This design was run with modified .lib files in place of the original ASAP7 PDK's. Gate delays, capacitances and power were changed (see the excerpt below), so these are not the results of the original ASAP7. The PDK's .lef, .gds and wire RC files are unchanged.

$ cat config.mk
export PLATFORM = asap7
export DESIGN_NAME = tone_decoder
export DESIGN_NICKNAME = d
export VERILOG_FILES = /design/src/rtl/music_pkg.sv /design/src/rtl/tone_decoder_edge_sync.sv /design/src/rtl/tone_decoder.sv
export SDC_FILE = /design/constraint.sdc
export NUM_CORES = 1
export LEC_CHECK = 0
export BUFFER_PORTS_ARGS = -buffer_cell BUFx4_ASAP7_75t_R
export CORE_ASPECT_RATIO = 1.75
export CORE_UTILIZATION = 58
export CORNER = TC
export DETAILED_ROUTE_END_ITERATION = 16
export GPL_TIMING_DRIVEN = 0
export PLACE_DENSITY = 0.78
export SLEW_MARGIN = 20
export SYNTH_ARGS = -nofsm -noshare
export SYNTH_HDL_FRONTEND = slang
export SYNTH_SLANG_ARGS = --single-unit
export TC_NLDM_LIB_FILES = /design/modified/asap7sc7p5t_AO_RVT_TT_nldm_211120.lib /design/modified/asap7sc7p5t_INVBUF_RVT_TT_nldm_220122.lib /design/modified/asap7sc7p5t_OA_RVT_TT_nldm_211120.lib /design/modified/asap7sc7p5t_SIMPLE_RVT_TT_nldm_211120.lib /design/modified/asap7sc7p5t_SEQ_RVT_TT_nldm_220123.lib
$ cat constraint.sdc
# times in ps, capacitances in fF
create_clock -name clk -period 529 [get_ports clk]
set_input_delay 26.45 -clock clk [delete_from_list [all_inputs] [get_ports clk]]
set_output_delay 26.45 -clock clk [all_outputs]
set_load 10 [all_outputs]
$ cat src/rtl/music_pkg.sv
// Note tables and shared types for the buzzer player and the tone decoder.
// REF_k is the measured edge-to-edge period of a note whose generator constant is T_k.
package music_pkg;

  localparam int NOTE_NUM = 7;

  localparam int unsigned T_M1 = 95600;
  localparam int unsigned T_M2 = 85150;
  localparam int unsigned T_M3 = 75850;
  localparam int unsigned T_M5 = 63750;
  localparam int unsigned T_M6 = 56800;
  localparam int unsigned T_M7 = 50600;
  localparam int unsigned T_H1 = 47750;

  // Index 0 holds M1, index 6 holds H1.
  localparam logic [NOTE_NUM-1:0][31:0] REF_DEF = {
    32'(T_H1 + 1), 32'(T_M7 + 1), 32'(T_M6 + 1), 32'(T_M5 + 1),
    32'(T_M3 + 1), 32'(T_M2 + 1), 32'(T_M1 + 1)
  };

  typedef enum logic [2:0] {
    NOTE_SIL = 3'd0,
    NOTE_M1  = 3'd1,
    NOTE_M2  = 3'd2,
    NOTE_M3  = 3'd3,
    NOTE_M5  = 3'd4,
    NOTE_M6  = 3'd5,
    NOTE_M7  = 3'd6,
    NOTE_H1  = 3'd7
  } note_code_e;

  typedef enum logic [1:0] {
    ST_IDLE = 2'd0,
    ST_ACQ  = 2'd1,
    ST_LOCK = 2'd2
  } dec_state_e;

  function automatic logic within_tol(input logic [31:0] p, input logic [31:0] r,
                                      input logic [31:0] tol);
    return (p >= r) ? ((p - r) <= tol) : ((r - p) <= tol);
  endfunction

endpackage

$ cat src/rtl/tone_decoder_edge_sync.sv
// Two-flop synchronizer for the tone pin followed by a registered rising-edge pulse.
module edge_sync (
  input  logic clk,
  input  logic rst,
  input  logic din,
  output logic rise
);

  logic meta_q, sync_q, prev_q, rise_q;
  logic rise_d;

  always_comb begin
    rise_d = sync_q & ~prev_q;
  end

  always_ff @(posedge clk) begin
    if (rst) begin
      meta_q <= 1'b0;
      sync_q <= 1'b0;
      prev_q <= 1'b0;
      rise_q <= 1'b0;
    end else begin
      meta_q <= din;
      sync_q <= meta_q;
      prev_q <= sync_q;
      rise_q <= rise_d;
    end
  end

  assign rise = rise_q;

endmodule

$ cat src/rtl/tone_decoder.sv
// Measures the period of a square-wave tone, classifies it against the note table
// and reports locked notes with start/end pulses and note length in periods.
//
// state | meaning
// IDLE  | no timing reference yet; next edge only starts the period counter
// ACQ   | classifying periods, waiting for STABLE_CNT matching ones in a row
// LOCK  | note locked; counting matching periods until a mismatch or silence
module tone_decoder
  import music_pkg::*;
#(
  parameter int unsigned TOL         = 512,
  parameter int unsigned STABLE_CNT  = 4,
  parameter int unsigned SIL_TIMEOUT = 200000,
  parameter int unsigned CW          = 18,
  parameter logic [NOTE_NUM-1:0][31:0] REF = REF_DEF
) (
  input  logic        clk,
  input  logic        rst,
  input  logic        tone_in,
  output logic [2:0]  note_code,
  output logic        active,
  output logic        note_start,
  output logic        note_end,
  output logic [15:0] note_len
);

  localparam int SW = $clog2(STABLE_CNT + 1);
  localparam logic [CW-1:0] CNT_MAX = {CW{1'b1}};

  logic rise;

  edge_sync u_edge_sync (
    .clk  (clk),
    .rst  (rst),
    .din  (tone_in),
    .rise (rise)
  );

  logic [CW-1:0] cnt_q, cnt_d;
  logic [CW-1:0] period;
  note_code_e    cls_q, cls_d;
  logic          cls_vld_q, cls_vld_d;
  logic          timeout;

  assign period  = (cnt_q == CNT_MAX) ? CNT_MAX : cnt_q + CW'(1);
  assign timeout = (cnt_q == CW'(SIL_TIMEOUT)) && !rise;

  always_comb begin
    cnt_d     = rise ? '0 : period;
    cls_vld_d = rise;
    cls_d     = NOTE_SIL;
    // Descending scan so the lowest matching index wins when windows overlap.
    for (int k = NOTE_NUM - 1; k >= 0; k--) begin
      if (within_tol(32'(period), REF[k], 32'(TOL))) cls_d = note_code_e'(3'(k + 1));
    end
  end

  always_ff @(posedge clk) begin
    if (rst) begin
      cnt_q     <= '0;
      cls_q     <= NOTE_SIL;
      cls_vld_q <= 1'b0;
    end else begin
      cnt_q     <= cnt_d;
      cls_q     <= cls_d;
      cls_vld_q <= cls_vld_d;
    end
  end

  dec_state_e    state_q, state_d;
  note_code_e    cand_q, cand_d;
  logic [SW-1:0] stab_q, stab_d;
  logic [15:0]   len_q, len_d;
  note_code_e    note_code_q, note_code_d;
  logic          active_q, active_d;
  logic          start_q, start_d;
  logic          end_q, end_d;
  logic [15:0]   note_len_q, note_len_d;

  always_comb begin
    state_d     = state_q;
    cand_d      = cand_q;
    stab_d      = stab_q;
    len_d       = len_q;
    note_code_d = note_code_q;
    active_d    = active_q;
    start_d     = 1'b0;
    end_d       = 1'b0;
    note_len_d  = note_len_q;

    unique case (state_q)
      ST_IDLE: begin
        if (cls_vld_q) begin
          state_d = ST_ACQ;
          cand_d  = NOTE_SIL;
          stab_d  = '0;
        end
      end

      ST_ACQ: begin
        if (timeout) begin
          state_d = ST_IDLE;
          cand_d  = NOTE_SIL;
          stab_d  = '0;
        end else if (cls_vld_q) begin
          if (cls_q == NOTE_SIL) begin
            cand_d = NOTE_SIL;
            stab_d = '0;
          end else if (cls_q == cand_q) begin
            stab_d = stab_q + SW'(1);
          end else begin
            cand_d = cls_q;
            stab_d = SW'(1);
          end
          if (cls_q != NOTE_SIL && stab_d == SW'(STABLE_CNT)) begin
            state_d     = ST_LOCK;
            note_code_d = cls_q;
            active_d    = 1'b1;
            start_d     = 1'b1;
            len_d       = 16'(STABLE_CNT);
          end
        end
      end

      ST_LOCK: begin
        if (timeout) begin
          state_d     = ST_IDLE;
          end_d       = 1'b1;
          note_len_d  = len_q;
          note_code_d = NOTE_SIL;
          active_d    = 1'b0;
          cand_d      = NOTE_SIL;
          stab_d      = '0;
        end else if (cls_vld_q) begin
          if (cls_q == cand_q) begin
            len_d = (len_q == 16'hFFFF) ? len_q : len_q + 16'd1;
          end else begin
            // The breaking period seeds the next acquisition; no relock here.
            state_d     = ST_ACQ;
            end_d       = 1'b1;
            note_len_d  = len_q;
            note_code_d = NOTE_SIL;
            active_d    = 1'b0;
            cand_d      = cls_q;
            stab_d      = (cls_q == NOTE_SIL) ? SW'(0) : SW'(1);
          end
        end
      end

      default: begin
        state_d = ST_IDLE;
      end
    endcase
  end

  always_ff @(posedge clk) begin
    if (rst) begin
      state_q     <= ST_IDLE;
      cand_q      <= NOTE_SIL;
      stab_q      <= '0;
      len_q       <= '0;
      note_code_q <= NOTE_SIL;
      active_q    <= 1'b0;
      start_q     <= 1'b0;
      end_q       <= 1'b0;
      note_len_q  <= '0;
    end else begin
      state_q     <= state_d;
      cand_q      <= cand_d;
      stab_q      <= stab_d;
      len_q       <= len_d;
      note_code_q <= note_code_d;
      active_q    <= active_d;
      start_q     <= start_d;
      end_q       <= end_d;
      note_len_q  <= note_len_d;
    end
  end

  assign note_code  = note_code_q;
  assign active     = active_q;
  assign note_start = start_q;
  assign note_end   = end_q;
  assign note_len   = note_len_q;

endmodule

$ cat asap7_excerpts/config.mk
# Excerpt of asap7/config.mk
# A value set with ?= is a default, which the design's own settings replace.
export DONT_USE_CELLS          = *x1p*_ASAP7* *xp*_ASAP7*
export DONT_USE_CELLS          += SDF* ICG*
export MIN_ROUTING_LAYER       ?= M2
export MIN_CLK_ROUTING_LAYER   ?= M4
export MAX_ROUTING_LAYER       ?= M7
$ cat asap7_excerpts/tech.lef
# Excerpt of asap7/lef/asap7_tech_1x_201209.lef
LAYER M1
  TYPE ROUTING ;
  DIRECTION VERTICAL ;
  PITCH 0.036 ;
  WIDTH 0.018 ;
END M1
LAYER M2
  TYPE ROUTING ;
  DIRECTION HORIZONTAL ;
  WIDTH 0.018 ;
  PITCH 0.045 0.036 ;
END M2
LAYER M3
  TYPE ROUTING ;
  DIRECTION VERTICAL ;
  PITCH 0.036 ;
  WIDTH 0.018 ;
END M3
LAYER M4
  TYPE ROUTING ;
  DIRECTION HORIZONTAL ;
  PITCH 0.048 ;
  WIDTH 0.024 ;
END M4
LAYER M5
  TYPE ROUTING ;
  DIRECTION VERTICAL ;
  PITCH 0.048 ;
  WIDTH 0.024 ;
END M5
LAYER M6
  TYPE ROUTING ;
  DIRECTION HORIZONTAL ;
  PITCH 0.064 ;
  WIDTH 0.032 ;
END M6
LAYER M7
  TYPE ROUTING ;
  DIRECTION VERTICAL ;
  PITCH 0.064 ;
  WIDTH 0.032 ;
  TYPE ROUTING ;
  DIRECTION VERTICAL ;
END M7
# Excerpt of asap7/lef/asap7sc7p5t_28_R_1x_220121a.lef
SITE asap7sc7p5t
  CLASS CORE ;
  SIZE 0.054 BY 0.270 ;
END asap7sc7p5t
$ cat asap7_excerpts/setRC.tcl
# Excerpt of asap7/setRC.tcl
# kohm/um and fF/um, for estimates until the routed wires are extracted.
set_layer_rc -layer M2 -resistance 4.62311E-02 -capacitance 1.84542E-01
set_layer_rc -layer M3 -resistance 3.63251E-02 -capacitance 1.53955E-01
set_layer_rc -layer M4 -resistance 2.03083E-02 -capacitance 1.89434E-01
set_layer_rc -layer M5 -resistance 1.93005E-02 -capacitance 1.71593E-01
set_layer_rc -layer M6 -resistance 1.18619E-02 -capacitance 1.76146E-01
set_layer_rc -layer M7 -resistance 1.25311E-02 -capacitance 1.47030E-01
set_wire_rc -signal -resistance 3.23151E-02 -capacitance 1.73323E-01
set_wire_rc -clock -resistance 5.13971E-02 -capacitance 1.44549E-01
$ cat asap7_excerpts/modified/cells.lib
/* modified .lib (not the original values) */
/* An excerpt, not the whole library; the values are the modified ones that the flow read. It holds,
   for a selection of cell families, the type with the most total area after synthesis (run 1). Some
   cells of the worst setup path after layout (run 1) are included. Some of that path's arcs have
   their delay table, with only the index points near the path's slews and loads. Of an arc's
   conditions, only those that set its delay on the path are kept. Further tables are examples, with
   their first few index points only. Units and nominal conditions, the same in each file, are given
   once. Everything else is left out. */
/* /design/modified/asap7sc7p5t_AO_RVT_TT_nldm_211120.lib (modified) */
library (asap7sc7p5t_AO_RVT_TT_nldm_211120) {
  delay_model : table_lookup;
  capacitive_load_unit (1,ff);
  leakage_power_unit : "1pW";
  time_unit : "1ps";
  voltage_unit : "1V";
  nom_voltage : 0.7;
  lu_table_template (delay_template_7x7_x1) {
    variable_1 : input_net_transition;
    variable_2 : total_output_net_capacitance;
  }
  cell (AO21x1_ASAP7_75t_R) {
    area : 0.08748;
    leakage_power () {
      value : 168.653;
    }
    pin (Y) {
      direction : output;
      function : "(A1 * A2) + (B)";
      max_capacitance : 46.08;
    }
    pin (A1) {
      direction : input;
      capacitance : 0.394778;
    }
    pin (A2) {
      direction : input;
      capacitance : 0.404714;
    }
    pin (B) {
      direction : input;
      capacitance : 0.405223;
    }
  }
  cell (AO221x1_ASAP7_75t_R) {
    area : 0.1458;
    pin (Y) {
      direction : output;
      function : "(A1 * A2) + (B1 * B2) + (C)";
      max_capacitance : 46.08;
      timing () {
        related_pin : "C";
        timing_sense : positive_unate;
        timing_type : combinational;
        when : "(A1 * !A2 * !B1 * !B2)";
        cell_rise (delay_template_7x7_x1) {
          index_1 ("10, 20, 40");
          index_2 ("0.72, 1.44, 2.88");
          values ( \
            "22.4701, 26.2015, 33.0609", \
            "26.3356, 30.048, 36.9036", \
            "32.7913, 36.5708, 43.4892" \
          );
        }
      }
    }
    pin (A1) {
      direction : input;
      capacitance : 0.335056;
    }
    pin (A2) {
      direction : input;
      capacitance : 0.3107;
    }
    pin (B1) {
      direction : input;
      capacitance : 0.367664;
    }
    pin (B2) {
      direction : input;
      capacitance : 0.344317;
    }
    pin (C) {
      direction : input;
      capacitance : 0.341977;
    }
  }
}
/* /design/modified/asap7sc7p5t_INVBUF_RVT_TT_nldm_220122.lib (modified) */
library (asap7sc7p5t_INVBUF_RVT_TT_nldm_211120) {
  lu_table_template (delay_template_7x7_x1) {
    variable_1 : input_net_transition;
    variable_2 : total_output_net_capacitance;
  }
  cell (BUFx2_ASAP7_75t_R) {
    area : 0.0729;
    leakage_power () {
      value : 251.024;
    }
    pin (Y) {
      direction : output;
      function : "A";
      max_capacitance : 92.16;
    }
    pin (A) {
      direction : input;
      capacitance : 0.395366;
    }
  }
  cell (BUFx6f_ASAP7_75t_R) {
    area : 0.1458;
    pin (Y) {
      direction : output;
      function : "A";
      max_capacitance : 184.32;
      timing () {
        related_pin : "A";
        timing_sense : positive_unate;
        timing_type : combinational;
        cell_rise (delay_template_7x7_x1) {
          index_1 ("5, 10, 20");
          index_2 ("2.88, 5.76");
          values ( \
            "10.1353, 11.8062", \
            "11.3297, 12.9971", \
            "13.6106, 15.2712" \
          );
        }
      }
    }
    pin (A) {
      direction : input;
      capacitance : 0.890124;
    }
  }
  cell (INVx1_ASAP7_75t_R) {
    area : 0.04374;
    leakage_power () {
      value : 74.1803;
    }
    pin (Y) {
      direction : output;
      function : "!A";
      max_capacitance : 46.08;
      timing () {
        related_pin : "A";
        timing_sense : negative_unate;
        timing_type : combinational;
        cell_rise (delay_template_7x7_x1) {
          index_1 ("5, 10");
          index_2 ("0.72, 1.44");
          values ( \
            "6.63086, 9.4476", \
            "8.35139, 11.1513" \
          );
        }
      }
    }
    pin (A) {
      direction : input;
      capacitance : 0.502142;
    }
  }
}
/* /design/modified/asap7sc7p5t_OA_RVT_TT_nldm_211120.lib (modified) */
library (asap7sc7p5t_OA_RVT_TT_nldm_211120) {
  lu_table_template (delay_template_7x7_x1) {
    variable_1 : input_net_transition;
    variable_2 : total_output_net_capacitance;
  }
  cell (OA21x2_ASAP7_75t_R) {
    area : 0.10206;
    leakage_power () {
      value : 259.62;
    }
    pin (Y) {
      direction : output;
      function : "(A1 * B) + (A2 * B)";
      max_capacitance : 92.16;
    }
    pin (A1) {
      direction : input;
      capacitance : 0.42156;
    }
    pin (A2) {
      direction : input;
      capacitance : 0.444517;
    }
    pin (B) {
      direction : input;
      capacitance : 0.435217;
    }
  }
  cell (OA31x2_ASAP7_75t_R) {
    area : 0.2187;
    pin (Y) {
      direction : output;
      function : "(A1 * B1) + (A2 * B1) + (A3 * B1)";
      max_capacitance : 92.16;
      timing () {
        related_pin : "A2";
        timing_sense : positive_unate;
        timing_type : combinational;
        cell_fall (delay_template_7x7_x1) {
          index_1 ("5, 10, 20, 40");
          index_2 ("1.44, 2.88, 5.76");
          values ( \
            "20.5417, 23.5836, 28.5712", \
            "21.623, 24.6648, 29.6691", \
            "23.7228, 26.7593, 31.7767", \
            "27.4067, 30.4739, 35.5475" \
          );
        }
      }
    }
    pin (A1) {
      direction : input;
      capacitance : 0.670135;
    }
    pin (A2) {
      direction : input;
      capacitance : 0.673601;
    }
    pin (A3) {
      direction : input;
      capacitance : 0.808366;
    }
    pin (B1) {
      direction : input;
      capacitance : 0.381368;
    }
  }
}
/* /design/modified/asap7sc7p5t_SIMPLE_RVT_TT_nldm_211120.lib (modified) */
library (asap7sc7p5t_SIMPLE_RVT_TT_nldm_211120) {
  lu_table_template (delay_template_7x7_x1) {
    variable_1 : input_net_transition;
    variable_2 : total_output_net_capacitance;
  }
  power_lut_template (power_template_7x7_x1) {
    variable_1 : input_transition_time;
    variable_2 : total_output_net_capacitance;
  }
  cell (AND2x2_ASAP7_75t_R) {
    area : 0.08748;
    leakage_power () {
      value : 190.228;
    }
    pin (Y) {
      direction : output;
      function : "(A * B)";
      max_capacitance : 92.16;
      internal_power () {
        related_pin : "B";
        rise_power (power_template_7x7_x1) {
          index_1 ("5, 10");
          index_2 ("1.44, 2.88");
          values ( \
            "0.150583, 0.157401", \
            "0.147675, 0.154417" \
          );
        }
      }
    }
    pin (A) {
      direction : input;
      capacitance : 0.338328;
    }
    pin (B) {
      direction : input;
      capacitance : 0.368425;
    }
  }
  cell (AND4x1_ASAP7_75t_R) {
    area : 0.10206;
    pin (Y) {
      direction : output;
      function : "(A * B * C * D)";
      max_capacitance : 46.08;
      timing () {
        related_pin : "C";
        timing_sense : positive_unate;
        timing_type : combinational;
        cell_rise (delay_template_7x7_x1) {
          index_1 ("40, 80");
          index_2 ("0.72, 1.44");
          values ( \
            "28.252, 31.6004", \
            "32.3339, 35.7736" \
          );
        }
      }
    }
    pin (A) {
      direction : input;
      capacitance : 0.416234;
    }
    pin (B) {
      direction : input;
      capacitance : 0.386765;
    }
    pin (C) {
      direction : input;
      capacitance : 0.384513;
    }
    pin (D) {
      direction : input;
      capacitance : 0.397445;
    }
  }
  cell (NAND2x1_ASAP7_75t_R) {
    area : 0.08748;
    leakage_power () {
      value : 112.22;
    }
    pin (Y) {
      direction : output;
      function : "(!A) + (!B)";
      max_capacitance : 46.08;
      timing () {
        related_pin : "A";
        timing_sense : negative_unate;
        timing_type : combinational;
        cell_rise (delay_template_7x7_x1) {
          index_1 ("5, 10");
          index_2 ("0.72, 1.44, 2.88");
          values ( \
            "6.64134, 8.53843, 12.2386", \
            "7.7392, 9.69856, 13.3864" \
          );
        }
      }
      internal_power () {
        related_pin : "B";
        rise_power (power_template_7x7_x1) {
          index_1 ("5, 10, 20");
          index_2 ("0.72, 1.44");
          values ( \
            "0.143482, 0.14919", \
            "0.137838, 0.142309", \
            "0.132254, 0.135656" \
          );
        }
      }
    }
    pin (A) {
      direction : input;
      capacitance : 0.861459;
    }
    pin (B) {
      direction : input;
      capacitance : 0.861588;
    }
  }
  cell (NOR2x1_ASAP7_75t_R) {
    area : 0.08748;
    leakage_power () {
      value : 125.556;
    }
    pin (Y) {
      direction : output;
      function : "(!A * !B)";
      max_capacitance : 46.08;
      timing () {
        related_pin : "B";
        timing_sense : negative_unate;
        timing_type : combinational;
        cell_rise (delay_template_7x7_x1) {
          index_1 ("10, 20");
          index_2 ("2.88, 5.76, 11.52");
          values ( \
            "19.291, 31.0882, 54.6575", \
            "22.7042, 34.5415, 58.0332" \
          );
        }
      }
    }
    pin (A) {
      direction : input;
      capacitance : 0.981333;
    }
    pin (B) {
      direction : input;
      capacitance : 0.996836;
    }
  }
  cell (OR3x1_ASAP7_75t_R) {
    area : 0.08748;
    leakage_power () {
      value : 184.731;
    }
    pin (Y) {
      direction : output;
      function : "(A) + (B) + (C)";
      max_capacitance : 46.08;
    }
    pin (A) {
      direction : input;
      capacitance : 0.419971;
    }
    pin (B) {
      direction : input;
      capacitance : 0.392674;
    }
    pin (C) {
      direction : input;
      capacitance : 0.392877;
    }
  }
  cell (OR4x1_ASAP7_75t_R) {
    area : 0.10206;
    pin (Y) {
      direction : output;
      function : "(A) + (B) + (C) + (D)";
      max_capacitance : 46.08;
      timing () {
        related_pin : "D";
        timing_sense : positive_unate;
        timing_type : combinational;
        cell_fall (delay_template_7x7_x1) {
          index_1 ("40, 80");
          index_2 ("2.88, 5.76");
          values ( \
            "35.9068, 43.3048", \
            "39.4473, 46.9663" \
          );
        }
      }
    }
    pin (A) {
      direction : input;
      capacitance : 0.423284;
    }
    pin (B) {
      direction : input;
      capacitance : 0.391817;
    }
    pin (C) {
      direction : input;
      capacitance : 0.388922;
    }
    pin (D) {
      direction : input;
      capacitance : 0.402735;
    }
  }
  cell (XNOR2x2_ASAP7_75t_R) {
    area : 0.16038;
    leakage_power () {
      value : 331.152;
    }
    pin (Y) {
      direction : output;
      function : "(A * B) + (!A * !B)";
      max_capacitance : 92.16;
      timing () {
        related_pin : "A";
        timing_sense : positive_unate;
        timing_type : combinational;
        when : "B";
        cell_rise (delay_template_7x7_x1) {
          index_1 ("5, 10, 20");
          index_2 ("1.44, 2.88");
          values ( \
            "16.7581, 19.5862", \
            "17.6417, 20.4695", \
            "19.3621, 22.1805" \
          );
        }
      }
    }
    pin (A) {
      direction : input;
      capacitance : 0.758671;
    }
    pin (B) {
      direction : input;
      capacitance : 0.733471;
    }
  }
}
/* /design/modified/asap7sc7p5t_SEQ_RVT_TT_nldm_220123.lib (modified) */
library (asap7sc7p5t_SEQ_RVT_TT_nldm_220123) {
  lu_table_template (delay_template_7x7) {
    variable_1 : input_net_transition;
    variable_2 : total_output_net_capacitance;
  }
  power_lut_template (passive_power_template_7x1) {
    variable_1 : input_transition_time;
  }
  cell (DFFHQNx1_ASAP7_75t_R) {
    area : 0.2916;
    leakage_power () {
      value : 413.527;
    }
    pin (QN) {
      direction : output;
      function : "IQN";
      max_capacitance : 46.08;
      timing () {
        related_pin : "CLK";
        timing_sense : non_unate;
        timing_type : rising_edge;
        cell_fall (delay_template_7x7) {
          index_1 ("10, 20");
          index_2 ("1.44, 2.88, 5.76");
          values ( \
            "58.6505, 67.9651, 81.883", \
            "62.3161, 71.6288, 85.5502" \
          );
        }
      }
    }
    pin (CLK) {
      direction : input;
      capacitance : 0.318073;
      internal_power () {
        when : "(!D * !QN)";
        fall_power (passive_power_template_7x1) {
          index_1 ("5, 10, 20");
          values ( \
            "0.470546, 0.467732, 0.462895" \
          );
        }
      }
    }
    pin (D) {
      direction : input;
      capacitance : 0.374411;
    }
    ff (IQN,IQNN) {
      clocked_on : "CLK";
      next_state : "!D";
    }
  }
}
The following results are with the modified .lib, not the original.
* After elaboration in Yosys (flattened, before gate mapping)
Index checks and enable logic that the tools add are counted.
** Storage, ports and cells
- Flip-flop bits (word level) :: 72
- Bits in latches :: 0
- Memory bits (writable) :: 0
- Memory bits (read-only) :: 0
- Input port bits :: 3
- Output and inout port bits :: 22
- Word-level logic and storage cells :: 173
- Memories :: 0
** Cells by class
- $add $sub $neg :: 17
- Multiply operators :: 0
- Div/mod/pow operators :: 0
- $lt $le $gt $ge :: 21
- Equality and inequality tests :: 20
- Shift operators :: 0
- Multiplexer cells :: 72
- Bitwise gates (word level) :: 5
- Reduce and logical (&&, ||, !) cells :: 20
** Operators by type and width (number)
- <= comparator 32 x 10 -> 1 bit (second input constant) :: 14
- two-way mux 16 bit :: 10
- two-way mux 3 bit :: 27
- subtractor 16 x 18 -> 19 bit (first input constant) :: 4
- subtractor 18 x 16 -> 19 bit (second input constant) :: 4
- greater-or-equal comparator 18 x 16 -> 1 bit (second input constant) :: 4
- subtractor 17 x 18 -> 19 bit (first input constant) :: 3
- subtractor 18 x 17 -> 19 bit (second input constant) :: 3
- greater-or-equal comparator 18 x 17 -> 1 bit (second input constant) :: 3
- equality test 18 bit (second input constant) :: 2
- case mux 16 bit (2 select lines) :: 1
- two-way mux 1 bit :: 19
- adder 18 x 1 -> 18 bit (second input constant) :: 1
- two-way mux 18 bit :: 1
- two-way mux 2 bit :: 9
- inequality test 2 bit (second input constant) :: 9
- case mux 3 bit (3 select lines) :: 2
- adder 16 x 1 -> 16 bit (second input constant) :: 1
- equality test 16 bit (second input constant) :: 1
- inequality test 3 bit (second input constant) :: 4
- AND reduction 5 bit :: 2
- AND reduction 8 bit :: 1
- OR reduction 4 bit :: 2
- case mux 2 bit (3 select lines) :: 1
- other kinds (19) :: 27

* Longest topological paths before layout
Gate-level depths: netlist (run 1).
- Depth after elaboration :: 12
- Gate-level depth with buffers :: 15
- Gate-level depth less buffers :: 10

* Hierarchy
Synthesis (run 1) repeated with hierarchy kept, for this count alone.
** Unflattened totals
- Cell total of the unflattened synthesis :: 865
- Area total of the unflattened synthesis :: 98.036 um2
** Modules (own cells, without submodules)
- tone_decoder :: instances 1, cells each 855, area each 96.315 um2, seq. area each 19.829 um2
- edge_sync :: instances 1, cells each 10, area each 1.720 um2, seq. area each 1.166 um2

* Worst setup path before layout (run 1)
Ideal clock, no wire load.
- Kind :: reg-to-reg
- Start :: reg cnt_q[0]
- End :: reg cls_q[2]
- Setup time :: 4.9 ps
- Arrival :: 380.4 ps
- Data required time :: 524.1 ps
- Slack :: 143.8 ps
- Cell stages (with the launch flop) :: 13
- Path buffers :: 2
- Clock period less this slack :: 385.2 ps
- Cell sequence :: DFFHQNx1 > BUFx3 > NOR3x1 > XNOR2x2 > OR3x1 > OR5x1 > AO21x1 > AO21x1 > OA211x2 > AO32x1 > AO221x1 > OA21x2 > BUFx6f
** Between the ends
- Cells in the longest elaborated chain, start to end :: 9
- Elaborated cells on any way between the ends :: 50
- Classes of those cells :: 15 x add/sub; 21 x order compare; 1 x eq/ne; 12 x mux; 1 x reduce/logical
** Ends and longest elaborated chain
- from (decl) :: RTL line tone_decoder.sv:39 : logic [CW-1:0] cnt_q, cnt_d;
- from (signal assigned) :: RTL line tone_decoder.sv:64 : cnt_q <= cnt_d;
- adder 18 x 1 -> 18 bit or equality test 18 bit (tied branches) :: RTL line tone_decoder.sv:45 : assign period = (cnt_q == CNT_MAX) ? CNT_MAX : cnt_q + CW'(1);
- two-way mux 18 bit * :: RTL line tone_decoder.sv:45
- subtractor 16 x 18 -> 19 bit or subtractor 18 x 16 -> 19 bit (tied branches) :: RTL line music_pkg.sv:40 : return (p >= r) ? ((p - r) <= tol) : ((r - p) <= tol);
- <= comparator 32 x 10 -> 1 bit :: RTL line music_pkg.sv:40
- two-way mux 1 bit :: RTL line music_pkg.sv:40
- two-way mux 3 bit (4 in series) :: RTL line tone_decoder.sv:54 : if (within_tol(32'(period), REF[k], 32'(TOL))) cls_d = note_code_e'(3'(k + 1));
- to (signal assigned) :: RTL line tone_decoder.sv:65 : cls_q <= cls_d;
- to (decl) :: RTL line tone_decoder.sv:41 : note_code_e cls_q, cls_d;
Mark *: on every way between the ends. The rest lies on a longest branch, timed or not.
A chain may end at the register's enable or synchronous reset.

* Worst setup path after layout (run 1)
- Start :: reg cnt_q[6]
- End :: reg cls_q[2]
The elaborated chain is that of the path after synthesis.

* The excerpt's cells in the synthesized netlist (run 1)
** Instances and area
- DFFHQNx1 :: number 72, total area 20.995 um2
- AND2x2 :: number 57, total area 4.986 um2
- NAND2x1 :: number 57, total area 4.986 um2
- BUFx2 :: number 65, total area 4.738 um2
- OR3x1 :: number 52, total area 4.549 um2
- AO21x1 :: number 48, total area 4.199 um2
- OA21x2 :: number 40, total area 4.082 um2
- NOR2x1 :: number 41, total area 3.587 um2
- OR4x1 :: number 30, total area 3.062 um2
- XNOR2x2 :: number 16, total area 2.566 um2
- INVx1 :: number 57, total area 2.493 um2
- AND4x1 :: number 19, total area 1.939 um2
- OA31x2 :: number 6, total area 1.312 um2
- AO221x1 :: number 5, total area 0.729 um2
- BUFx6f :: number 5, total area 0.729 um2
- other types (25) :: number 210, total area 24.917 um2
- all cells :: number 780, total area 89.871 um2

* Slew, load and delay along the final worst setup path (run 1)
Loads are pin plus wire capacitance. Wire resistance can move a delay away from a plain table lookup.
** Launch
- Kind :: reg-to-reg
- Clock arrival at the launching flip-flop :: 41.7 ps
** Arcs
- DFFHQNx1 :: arc CLK->QN, transitions rise->fall, input wire delay 0.0 ps, slew at the input 17.7 ps, output load 4.02 fF, arc delay 76.1 ps, output arrival 117.8 ps
- OR4x1 :: arc D->Y, transitions fall->fall, input wire delay 0.4 ps, slew at the input 49.1 ps, output load 3.24 fF, arc delay 37.4 ps, output arrival 155.6 ps
- BUFx6f :: arc A->Y, transitions fall->fall, input wire delay 0.5 ps, slew at the input 21.8 ps, output load 10.08 fF, arc delay 18.0 ps, output arrival 174.0 ps
- OA31x2 :: arc A2->Y, transitions fall->fall, input wire delay 0.5 ps, slew at the input 12.5 ps, output load 2.16 fF, arc delay 23.6 ps, output arrival 198.2 ps
- NOR2x1 :: arc B->Y, transitions fall->rise, input wire delay 0.1 ps, slew at the input 14.0 ps, output load 6.09 fF, arc delay 32.8 ps, output arrival 231.1 ps
- AO221x1 :: arc B1->Y, transitions rise->rise, input wire delay 0.8 ps, slew at the input 63.6 ps, output load 3.81 fF, arc delay 59.5 ps, output arrival 291.4 ps
- AND4x1 :: arc C->Y, transitions rise->rise, input wire delay 0.9 ps, slew at the input 47.2 ps, output load 0.51 fF, arc delay 28.0 ps, output arrival 320.3 ps
- AO21x1 :: arc B->Y, transitions rise->rise, input wire delay 0.0 ps, slew at the input 10.7 ps, output load 0.49 fF, arc delay 16.9 ps, output arrival 337.3 ps
- AND5x1 :: arc B->Y, transitions rise->rise, input wire delay 0.0 ps, slew at the input 11.1 ps, output load 0.38 fF, arc delay 29.3 ps, output arrival 366.6 ps
- AO32x1 :: arc B1->Y, transitions rise->rise, input wire delay 0.0 ps, slew at the input 11.1 ps, output load 1.40 fF, arc delay 32.6 ps, output arrival 399.2 ps
- AO221x1 :: arc C->Y, transitions rise->rise, input wire delay 0.3 ps, slew at the input 22.7 ps, output load 1.35 fF, arc delay 30.4 ps, output arrival 429.9 ps
- OA21x2 :: arc A2->Y, transitions rise->rise, input wire delay 0.1 ps, slew at the input 21.6 ps, output load 0.91 fF, arc delay 20.7 ps, output arrival 450.8 ps
- BUFx6f :: arc A->Y, transitions rise->rise, input wire delay 0.0 ps, slew at the input 8.4 ps, output load 0.53 fF, arc delay 9.6 ps, output arrival 460.4 ps
** End of the path
- Arrival :: 460.5 ps
- Data required time :: 557.7 ps
- Slack :: 97.2 ps

The following results are with the modified .lib, not the original.
==> flow_summary.json, run 1 <==
{
  "cts-root-buf": "BUFx4",
  "synthesis.area_sq_um": 89.9,
  "hold_class": "in -> reg",
  "slowest_delay_ps": 76,
  "wire_per_inst_microns": 2.41,
  "grt_first_pass_wirelength_mm": 3.46,
  "clkSinkCount": 72,
  "clk_latency_ps": 42,
  "synth_seq_cells": 72,
  "cts.htree.levels": 3,
  "synthDistinctLibCells": 40,
  "initial_core_util_pct": 59.4,
  "drive_gt1_share_pct": 36.9,
  "fin_area_sq_um": 98.2,
  "finalSetupViolCount": 0,
  "drtIter0Drc": 220,
  "m2_usage_pct": 20.1,
  "peakVddDrop_v": 0.00140,
  "drtPass1Iterations": 4,
  "netlist.area_leader.share_pct": 23.4,
  "cts_tree": "done",
  "seq_area_frac_synth_pct": 23.4,
  "core_sq_um": 151,
  "rsz0062_at_grt": "false",
  "maxSlewViolCount": 0,
  "cts_buffers": 9,
  "endpoint_kind": "flip-flop",
  "die_h_microns": 18.5,
  "gr-usage-all-layers_pct": 12.8,
  "maxCapViolCount": 0,
  "io_pins": 25,
  "async_flop_share_pct": 0,
  "startpoint_type": "flip-flop",
  "grt_remaining_overflow": 0,
  "grt_max_degree": 17,
  "grtUsagem3_pct": 32.2,
  "hold_violations": 0,
  "vias": 7371,
  "wl_mm": 2.27,
  "finalWeightedCongestion": 0.588,
  "fin_crit_ps": 432,
  "synth_cells": 780,
  "fin_total_pwr_w": 0.000262,
  "worst-path-buf-inv": 2,
  "die_w_microns": 11.4,
  "antenna_cells": 0,
  "cts.clk_slew.worst_paths_ps": 18,
  "fp.dieArea_sq_um": 211,
  "max_freq_mhz": 2320,
  "status": "complete, no violations",
  "path_class": "reg -> reg",
  "syn_nets": 783,
  "clock_path_buffers": 2,
  "rows": 60,
  "yosysTopAreaCell": "DFFHQNx1",
  "ff2ff_setup_slack_ps": 97,
  "final_antenna_net_count": 0,
  "area_growth_pct": 9.25,
  "p_per_area_nw_per_um2": 2670,
  "p_leak_nw": 169,
  "ys_top_cells_by_count": "DFFHQNx1, BUFx2, AND2x2, INVx1, NAND2x1",
  "synth_ff_type": "DFFHQNx1",
  "port_buffers": 23,
  "skew_ps": 3.98,
  "final_nets": 819,
  "fillers": 822,
  "yosys.cell_count.top_type": "DFFHQNx1",
  "path_cells": "OR4x1, BUFx6f, OA31x2, NOR2x1, AO221x1, AND4x1, AO21x1, AND5x1, AO32x1, AO221x1, OA21x2, BUFx6f",
  "drcViolationCount": 0,
  "required_ps": 558,
  "dp_hpwl_mm": 1.89,
  "crit_slowest_cell": "DFFHQNx1",
  "crit_family": "compound AO/OA/AOI/OAI gates",
  "synth_area_per_cell_sq_um": 0.115,
  "grt_busiest_layer": "M3",
  "netlist_top_cells_area": "DFFHQNx1, AND2x2, NAND2x1, BUFx2, OR3x1",
  "setup_tns_ps": 0,
  "ys_warn_count": 1,
  "tightestPinTransition_ps": 85.8,
  "first_global_vias": 6860,
  "path_max_fanout": 10,
  "grt_util_m4_pct": 1.72,
  "cts.repair.resized": 0,
  "relSlewSlack_pct": 73.2,
  "fin_crit_sh_pct": 81.6,
  "dpl_cell_area_sq_um": 95.7,
  "viasPerCell": 7.83,
  "worstPathArrival_ps": 460
}
[per-stage QoR]
stage | hold slack, ps | std cells | setup slack (ps) | util [%]
after detailed placement | 44.9 | 923 | 107 | 63.2
after floorplan | 27.7 | 780 | 144 | -
after global routing | 10.2 | 941 | 87.6 | 64.9
final | 10.2 | 941 | 97.2 | 64.9
after CTS | 9.30 | 941 | 99.6 | 64.9
after global placement | 43.6 | 923 | 108 | 63.2
[state kept, by name (all words and copies together) (netlist names)]
register and count:
u_edge_sync.rise 1, cls_q 3, u_edge_sync.meta_q 1, note_end 1, active 1, u_edge_sync.prev_q 1
u_edge_sync.sync_q 1, note_start 1, cls_vld_q 1, stab_q 3, state_q 2, len_q 16
cand_q 3, cnt_q 18, note_len 16, note_code 3
[final cells by class]
class	instances	area [sq um]	area share, %
clock buffer	10	1.24	1.26
tap	120	3.50	3.56
sequential	72	21.0	21.4
buffer	76	5.99	6.10
clock inverter	6	1.08	1.10
multi-input combinational	575	60.4	61.5
inverter	57	2.49	2.54
timing repair buffer	25	2.49	2.54
[placed cells by master (no fill, tap or decap), types with 4 or more instances in the layout]
cell,n
OR2x2,21
AND5x1,10
AOI21x1,25
OAI22x1,4
DFFHQNx1,72
AOI211x1,5
INVx1,57
OR5x1,8
OR3x1,52
AO32x1,11
BUFx4,32
OA31x2,6
OA211x2,32
XOR2x2,4
AND2x2,57
NAND3x1,8
AND4x1,19
NOR3x1,4
AO221x1,5
NOR2x1,41
AND3x1,32
XNOR2x2,16
BUFx2,67
NAND2x1,57
OAI21x1,24
AO21x1,48
BUFx6f,5
OA21x2,40
BUFx3,6
OR4x1,30
[worst paths after layout]
kind | endpoint | cells after the start | start
max | cls_q[2] | 12 | cnt_q[6]
min | note_start | 4 | rst
max reg2reg | cls_q[2] | 12 | cnt_q[6]
min reg2reg | u_edge_sync.rise | 1 | u_edge_sync.prev_q
[where the power goes]
group          internal, W  switching, W
combinational   0.00000642    0.00000846
clock            0.0000571     0.0000560
sequential        0.000133   0.000000783
[metal layers]
| layer | routed length (microns) | share of wire [%] | vias up |
|---|---|---|---|
| M1 | - | - | 2837 |
| M2 | 625 | 28 | 3973 |
| M3 | 1320 | 58 | 467 |
| M4 | 128 | 5.6 | 94 |
| M5 | 190 | 8.4 | 0 |
| M6 | 0 | 0 | 0 |
| M7 | 0 | 0 | - |
[kinds of logic (layout without fill, tap and decap cells)]
| logic type | after synthesis | after routing | share of synthesized area (%) |
|---|---|---|---|
| xor+xnor | 22 | 22 | 3.96 |
| flops | 72 | 72 | 23.4 |
| buf+inv | 133 | 174 | 9.44 |
| compound gates | 212 | 212 | 27.4 |
| simple gates | 341 | 341 | 35.8 |
[what timing repair did]
| item | in CTS | in global routing |
|---|---|---|
| hold buffers | 2 | 0 |
| endpoints found under the hold margin | 3 | 0 |
| setup buffers | 0 | 0 |
| endpoints found under the setup margin | 0 | 0 |
[tightest hold or removal path, stage by stage]
cell,delay [ps]
BUFx2,9
BUFx2,16
OR3x1,11
INVx1,5
(Power assumes the default switching activity.)
==> run 2, diff against run 1 <==
--- a/config.mk
+++ b/config.mk
@@ -7,11 +7,11 @@
 export LEC_CHECK = 0
 export BUFFER_PORTS_ARGS = -buffer_cell BUFx4_ASAP7_75t_R
 export CORE_ASPECT_RATIO = 1.75
-export CORE_UTILIZATION = 58
+export CORE_UTILIZATION = 57
 export CORNER = TC
 export DETAILED_ROUTE_END_ITERATION = 16
 export GPL_TIMING_DRIVEN = 0
-export PLACE_DENSITY = 0.78
+export PLACE_DENSITY = 0.79
 export SLEW_MARGIN = 20
 export SYNTH_ARGS = -nofsm -noshare
 export SYNTH_HDL_FRONTEND = slang
==> constraint.sdc (replaced) <==
# times in ps, capacitances in fF
create_clock -name clk -period 365 [get_ports clk]
set_input_delay 18.25 -clock clk [delete_from_list [all_inputs] [get_ports clk]]
set_output_delay 18.25 -clock clk [all_outputs]
set_load 10 [all_outputs]
The following results are with the modified .lib, not the original.
==> flow_summary.json, run 2 (same netlist as run 1, synthesis figures left out) <==
{
  "area_growth_pct": 15.3,
  "drcViolationCount": 0,
  "relSlewSlack_pct": 76.7,
  "dp.cells": 925,
  "ff2ff_setup_slack_ps": -27,
  "skew_ps": 3.74,
  "grt_first_pass_wirelength_mm": 3.59,
  "finalWeightedCongestion": 0.593,
  "cts_tree": "done",
  "path_class": "reg -> reg",
  "first_global_vias": 7228,
  "grt_max_degree": 14,
  "p_leak_nw": 195,
  "hold_class": "in -> reg",
  "r2r_start": "cnt_q[3]",
  "register_area_sq_um": 21.0,
  "vias": 7778,
  "gr-usage-all-layers_pct": 13.3,
  "min_from": "rst",
  "max_freq_mhz": 2550,
  "setup_tns_ps": -69.3,
  "layout.cells.non_filler": 996,
  "fillers": 799,
  "path_cells": "BUFx6f, OR5x1, BUFx6f, OAI21x1, AO32x1, BUFx3, BUFx6f, BUFx3, NOR2x1, AND5x1, OA21x2, AO21x1, AO21x1, NOR2x1, OA31x2",
  "port_buffers": 23,
  "clock_path_buffers": 2,
  "cts_buffers": 9,
  "finalSetupViolCount": 3,
  "wire_per_inst_microns": 2.41,
  "drtPass1Iterations": 4,
  "cts-root-buf": "BUFx4",
  "peakVddDrop_v": 0.00201,
  "cts.htree.levels": 3,
  "antenna_cells": 0,
  "required_ps": 392,
  "worst_path_most_repeated_cell": "BUFx6f",
  "final_antenna_net_count": 0,
  "fin_crit_sh_pct": 107,
  "startpoint_type": "flip-flop",
  "hold_violations": 0,
  "final_cell_mix": "DFFHQNx1, BUFx3, INVx1, BUFx2, AND2x2",
  "largest_reg_flops": 18,
  "crit_slowest_cell": "DFFHQNx1",
  "die_h_microns": 18.6,
  "slowest_delay_ps": 63,
  "tightestPinTransition_ps": 74.4,
  "worstPathArrival_ps": 419,
  "dp_hpwl_mm": 1.89,
  "grt_remaining_overflow": 0,
  "timing.final.ws_setup_ps": -26.8,
  "crit_start": "cnt_q[3]",
  "maxSlewViolCount": 0,
  "violations": "setup timing",
  "rows": 61,
  "initial_core_util_pct": 57.7,
  "core_sq_um": 156,
  "status": "finished with violations",
  "wl_mm": 2.41,
  "rsz0062_at_grt": "true",
  "path_max_fanout": 9,
  "fp.dieArea_sq_um": 214,
  "p_per_area_nw_per_um2": 3570,
  "multi_input_area_sq_um": 61.1,
  "viasPerCell": 7.81,
  "final_nets": 872,
  "final_common_cell": "DFFHQNx1",
  "utilization_pct": 66.6,
  "largest-register": "cnt_q",
  "io_pins": 25,
  "fin_total_pwr_w": 0.000370,
  "drtIter0Drc": 172,
  "clkSinkCount": 72,
  "maxCapViolCount": 0,
  "fin_crit_ps": 392,
  "cts.clk_slew.worst_paths_ps": 14,
  "clk_latency_ps": 42,
  "drive_gt1_share_pct": 42.1,
  "die_w_microns": 11.5,
  "endpoint_kind": "flip-flop"
}
## run 2: path summary, 6_finish.rpt
| check | endpoint | cells after the start |
|---|---|---|
| max reg2reg | cls_q[1] | 15 |
| max | cls_q[1] | 15 |
| min reg2reg | u_edge_sync.rise | 1 |
| min | u_edge_sync.prev_q | 3 |
## run 2: cell type report
class	count	share of cell area [%]
plain buffers	73	5.78
clock buffers	10	1.20
clock inverters	6	0.436
inverters	57	2.41
multi-input cells	575	59.0
flip-flops and latches	72	20.3
well taps	122	3.43
repair buffers	81	7.50
## run 2: what timing repair did
item                                    CTS  global route
gates cloned                              1             0
endpoints found under the hold margin     4             0
pin swaps                                34            29
resized for setup                        19            16
hold buffers                              2             0
setup buffers                            43            12
endpoints found under the setup margin    7            15
## run 2: metal layers
| layer | GRT usage, % | part of all wire (%) | up-vias | routed length [microns] |
|---|---|---|---|---|
| M7 | 0 | 0 | - | 0 |
| M6 | 0 | 0 | 0 | 0 |
| M5 | 9.23 | 9.8 | 0 | 235 |
| M4 | 1.92 | 6.2 | 138 | 150 |
| M3 | 33.1 | 58 | 517 | 1390 |
| M2 | 19.7 | 26 | 4179 | 630 |
| M1 | - | - | 2944 | - |
## run 2: where the power goes
| part | total [W] | leakage (nW) | internal [W] | switching, W |
|---|---|---|---|---|
| Sequential | 0.000195 | 28.4 | 0.000194 | 0.000000915 |
| Combinational | 0.0000244 | 163 | 0.0000109 | 0.0000133 |
| Clock | 0.000151 | 3.62 | 0.0000777 | 0.0000736 |
## run 2: critical path: cells and delay by family, from the launching register on
kind,cells,cell delay [ps]
AOI/OAI and AO/OA,6,152
buffers and inverters,5,74
DFF,1,63
and+or+nand+nor,4,85
## run 2: per-stage QoR
stage | worst slack, ps | area [sq um] | hold WS [ps]
after CTS | -26.6 | 102 | 1.02
after global placement | -56.0 | 95.9 | 33.8
after detailed placement | -61.1 | 95.9 | 35.1
after floorplan | -14.6 | 90.0 | 19.5
after global routing | -32.1 | 104 | 2.45
final | -26.8 | 104 | 1.78
==> run 3, diff against run 2 <==
--- a/config.mk
+++ b/config.mk
@@ -5,13 +5,14 @@
 export SDC_FILE = /design/constraint.sdc
 export NUM_CORES = 1
 export LEC_CHECK = 0
+export ABC_AREA = 1
 export BUFFER_PORTS_ARGS = -buffer_cell BUFx4_ASAP7_75t_R
 export CORE_ASPECT_RATIO = 1.75
-export CORE_UTILIZATION = 57
+export CORE_UTILIZATION = 58
 export CORNER = TC
 export DETAILED_ROUTE_END_ITERATION = 16
 export GPL_TIMING_DRIVEN = 0
-export PLACE_DENSITY = 0.79
+export PLACE_DENSITY = 0.8
 export SLEW_MARGIN = 20
 export SYNTH_ARGS = -nofsm -noshare
 export SYNTH_HDL_FRONTEND = slang
The following results are with the modified .lib, not the original.
==> flow_summary.json, run 3 <==
{
  "dp_hpwl_mm": 2.22,
  "io_pins": 25,
  "path_class": "reg -> reg",
  "clk_latency_ps": 40,
  "vias": 8939,
  "fillers": 1100,
  "cts_tree": "done",
  "maxSlewViolCount": 0,
  "fin_area_sq_um": 133,
  "drive_gt1_share_pct": 23.1,
  "crit_start": "cnt_q[8]",
  "fp.dieArea_sq_um": 266,
  "syn_nets": 1135,
  "clkSinkCount": 72,
  "dpl_cell_area_sq_um": 124,
  "finalWeightedCongestion": 0.602,
  "wl_mm": 2.74,
  "yosys.cell_count.top_type": "NAND2x1",
  "drtIter0Drc": 127,
  "synthesis.area_sq_um": 118,
  "maxCapViolCount": 0,
  "utilization_pct": 66.7,
  "initial_core_util_pct": 58.9,
  "tightestPinTransition_ps": 82.4,
  "grt_max_degree": 13,
  "r2r_cells": 22,
  "ys_top_cells_by_count": "NAND2x1, INVx1, NAND3x1",
  "p_per_area_nw_per_um2": 3380,
  "rsz0062_at_grt": "true",
  "rows": 69,
  "synth_seq_cells": 72,
  "final_common_cell": "NAND2x1",
  "timing.final.ws_setup_ps": 7.36,
  "endpoint_kind": "flip-flop",
  "die_h_microns": 20.9,
  "p_leak_nw": 214,
  "peakVddDrop_v": 0.00718,
  "hold_violations": 0,
  "status": "complete, no violations",
  "grt_first_pass_wirelength_mm": 4.16,
  "ys_warn_count": 1,
  "final_cell_mix": "NAND2x1, INVx1, NAND3x1",
  "fin_crit_ps": 358,
  "clock_path_buffers": 2,
  "wire_per_inst_microns": 2.02,
  "seq_area_frac_synth_pct": 17.8,
  "netlist.area_leader.share_pct": 22.4,
  "endpoint": "cls_q[2]",
  "skew_ps": 2.73,
  "yosysTopAreaCell": "NAND2x1",
  "drtPass1Iterations": 4,
  "final_nets": 1217,
  "fin_crit_sh_pct": 98.0,
  "cts-root-buf": "BUFx4",
  "ff2ff_setup_slack_ps": 7,
  "viasPerCell": 6.59,
  "synth_ff_type": "DFFHQNx1",
  "port_buffers": 24,
  "hold_class": "in -> reg",
  "synthDistinctLibCells": 31,
  "layout.cells.non_filler": 1357,
  "cts.clk_slew.worst_paths_ps": 8,
  "cts.htree.levels": 3,
  "path_max_fanout": 10,
  "gr-usage-all-layers_pct": 12.5,
  "largest_reg_flops": 18,
  "r2r_start": "cnt_q[8]",
  "finalSetupViolCount": 0,
  "async_flop_share_pct": 0,
  "grt_remaining_overflow": 0,
  "final_antenna_net_count": 0,
  "worstPathArrival_ps": 385,
  "antenna_cells": 0,
  "core_sq_um": 200,
  "synth_area_per_cell_sq_um": 0.104,
  "netlist_top_cells_area": "NAND2x1, DFFHQNx1, NAND3x1, INVx1, OAI21x1",
  "fin_hold_ws_ps": 4.50,
  "synth_cells": 1132,
  "drcViolationCount": 0,
  "relSlewSlack_pct": 74.2,
  "dp.cells": 1294,
  "largest-register": "cnt_q",
  "first_global_vias": 8455,
  "max_freq_mhz": 2800,
  "die_w_microns": 12.8,
  "startpoint_type": "flip-flop",
  "hold_depth": 4,
  "min_from": "tone_in",
  "area_growth_pct": 13.2,
  "r2r_end": "cls_q[2]",
  "dp_slack_ps": -38.6,
  "cts_buffers": 9,
  "required_ps": 392
}
[run 3: cell count changes after synthesis, moves of 37 or more]
cell,previous run,this run
NAND2x1,57,302
INVx1,57,215
OAI21x1,24,67
NAND3x1,8,112
OA21x2,40,3
AND2x2,57,7
[run 3: metal layers]
layer / GRT usage, % / part of all wire (%) / vias to the layer above / wire [microns]
M3: 31.9 / 61 / 408 / 1670
M1: - / - / 3645 / -
M6: 0 / 0 / 0 / 0
M2: 19.9 / 27 / 4799 / 746
M7: 0 / 0 / - / 0
M4: 1.06 / 4.9 / 87 / 133
M5: 6.26 / 6.8 / 0 / 187
[run 3: power breakdown]
group	internal, W	switching, W
combinational	0.0000153	0.0000218
clock	0.000147	0.0000678
sequential	0.000197	0.000000871
total	0.000360	0.0000904
[run 3: cells by family after synthesis]
family	count (synthesis)	share of synthesized area (%)
simple gates	591	51.6
buf+inv	286	12.8
compound gates	154	13.9
flops	72	17.8
xor+xnor	29	3.95
[run 3: critical path, stage by stage, from the launching register on]
cell and delay [ps]:
DFFHQNx1 57, BUFx6f 16, NOR2x2 14, NAND2x1 15
NOR2x2 18, NAND3x2 12, BUFx12f 16, BUFx6f 16
NAND2x1 12, NAND3x2 17, INVx1 11, OAI21x1 11
NAND2x1 13, BUFx3 15, NAND2x1 7, NAND3x1 6
NAND2x1 7, NAND2x1 6, OAI21x1 14, NOR2x1 23
NAND3x1 16, NAND2x1 7, INVx2 5
[run 3: area by class of cell]
cell class / instances / area [sq um] / share of cell area (%)
multi-input cells: 774 / 83.5 / 62.6
inverters: 226 / 10.5 / 7.86
plain buffers: 59 / 5.16 / 3.87
flip-flops and latches: 72 / 21.0 / 15.7
clock buffers: 12 / 2.30 / 1.73
well taps: 138 / 4.02 / 3.02
repair buffers: 72 / 6.69 / 5.01
clock inverters: 4 / 0.277 / 0.208
[run 3: stage by stage]
step | total power, W | TNS, ps
finish | 0.000451 | 0
global route | 0.000461 | -3.72
CTS | 0.000451 | -1.82
detailed placement | 0.000236 | -185
global placement | 0.000236 | -152
floorplan | 0.000231 | 0
[run 3: worst min path at each step]
stage / slack [ps] / to
final: 5 / u_edge_sync.meta_q
after global routing: 4 / u_edge_sync.meta_q
after CTS: 3 / u_edge_sync.meta_q
after detailed placement: 35 / u_edge_sync.meta_q
after global placement: 34 / u_edge_sync.meta_q
after floorplan: 17 / u_edge_sync.meta_q
[run 3: timing repair]
item                       in CTS  in global routing
resized for setup              31                 32
setup endpoints to repair      13                  7
hold endpoints to repair        1                  0
setup buffers                  23                 24
pin swaps                      10                 20
hold buffers                    1                  0
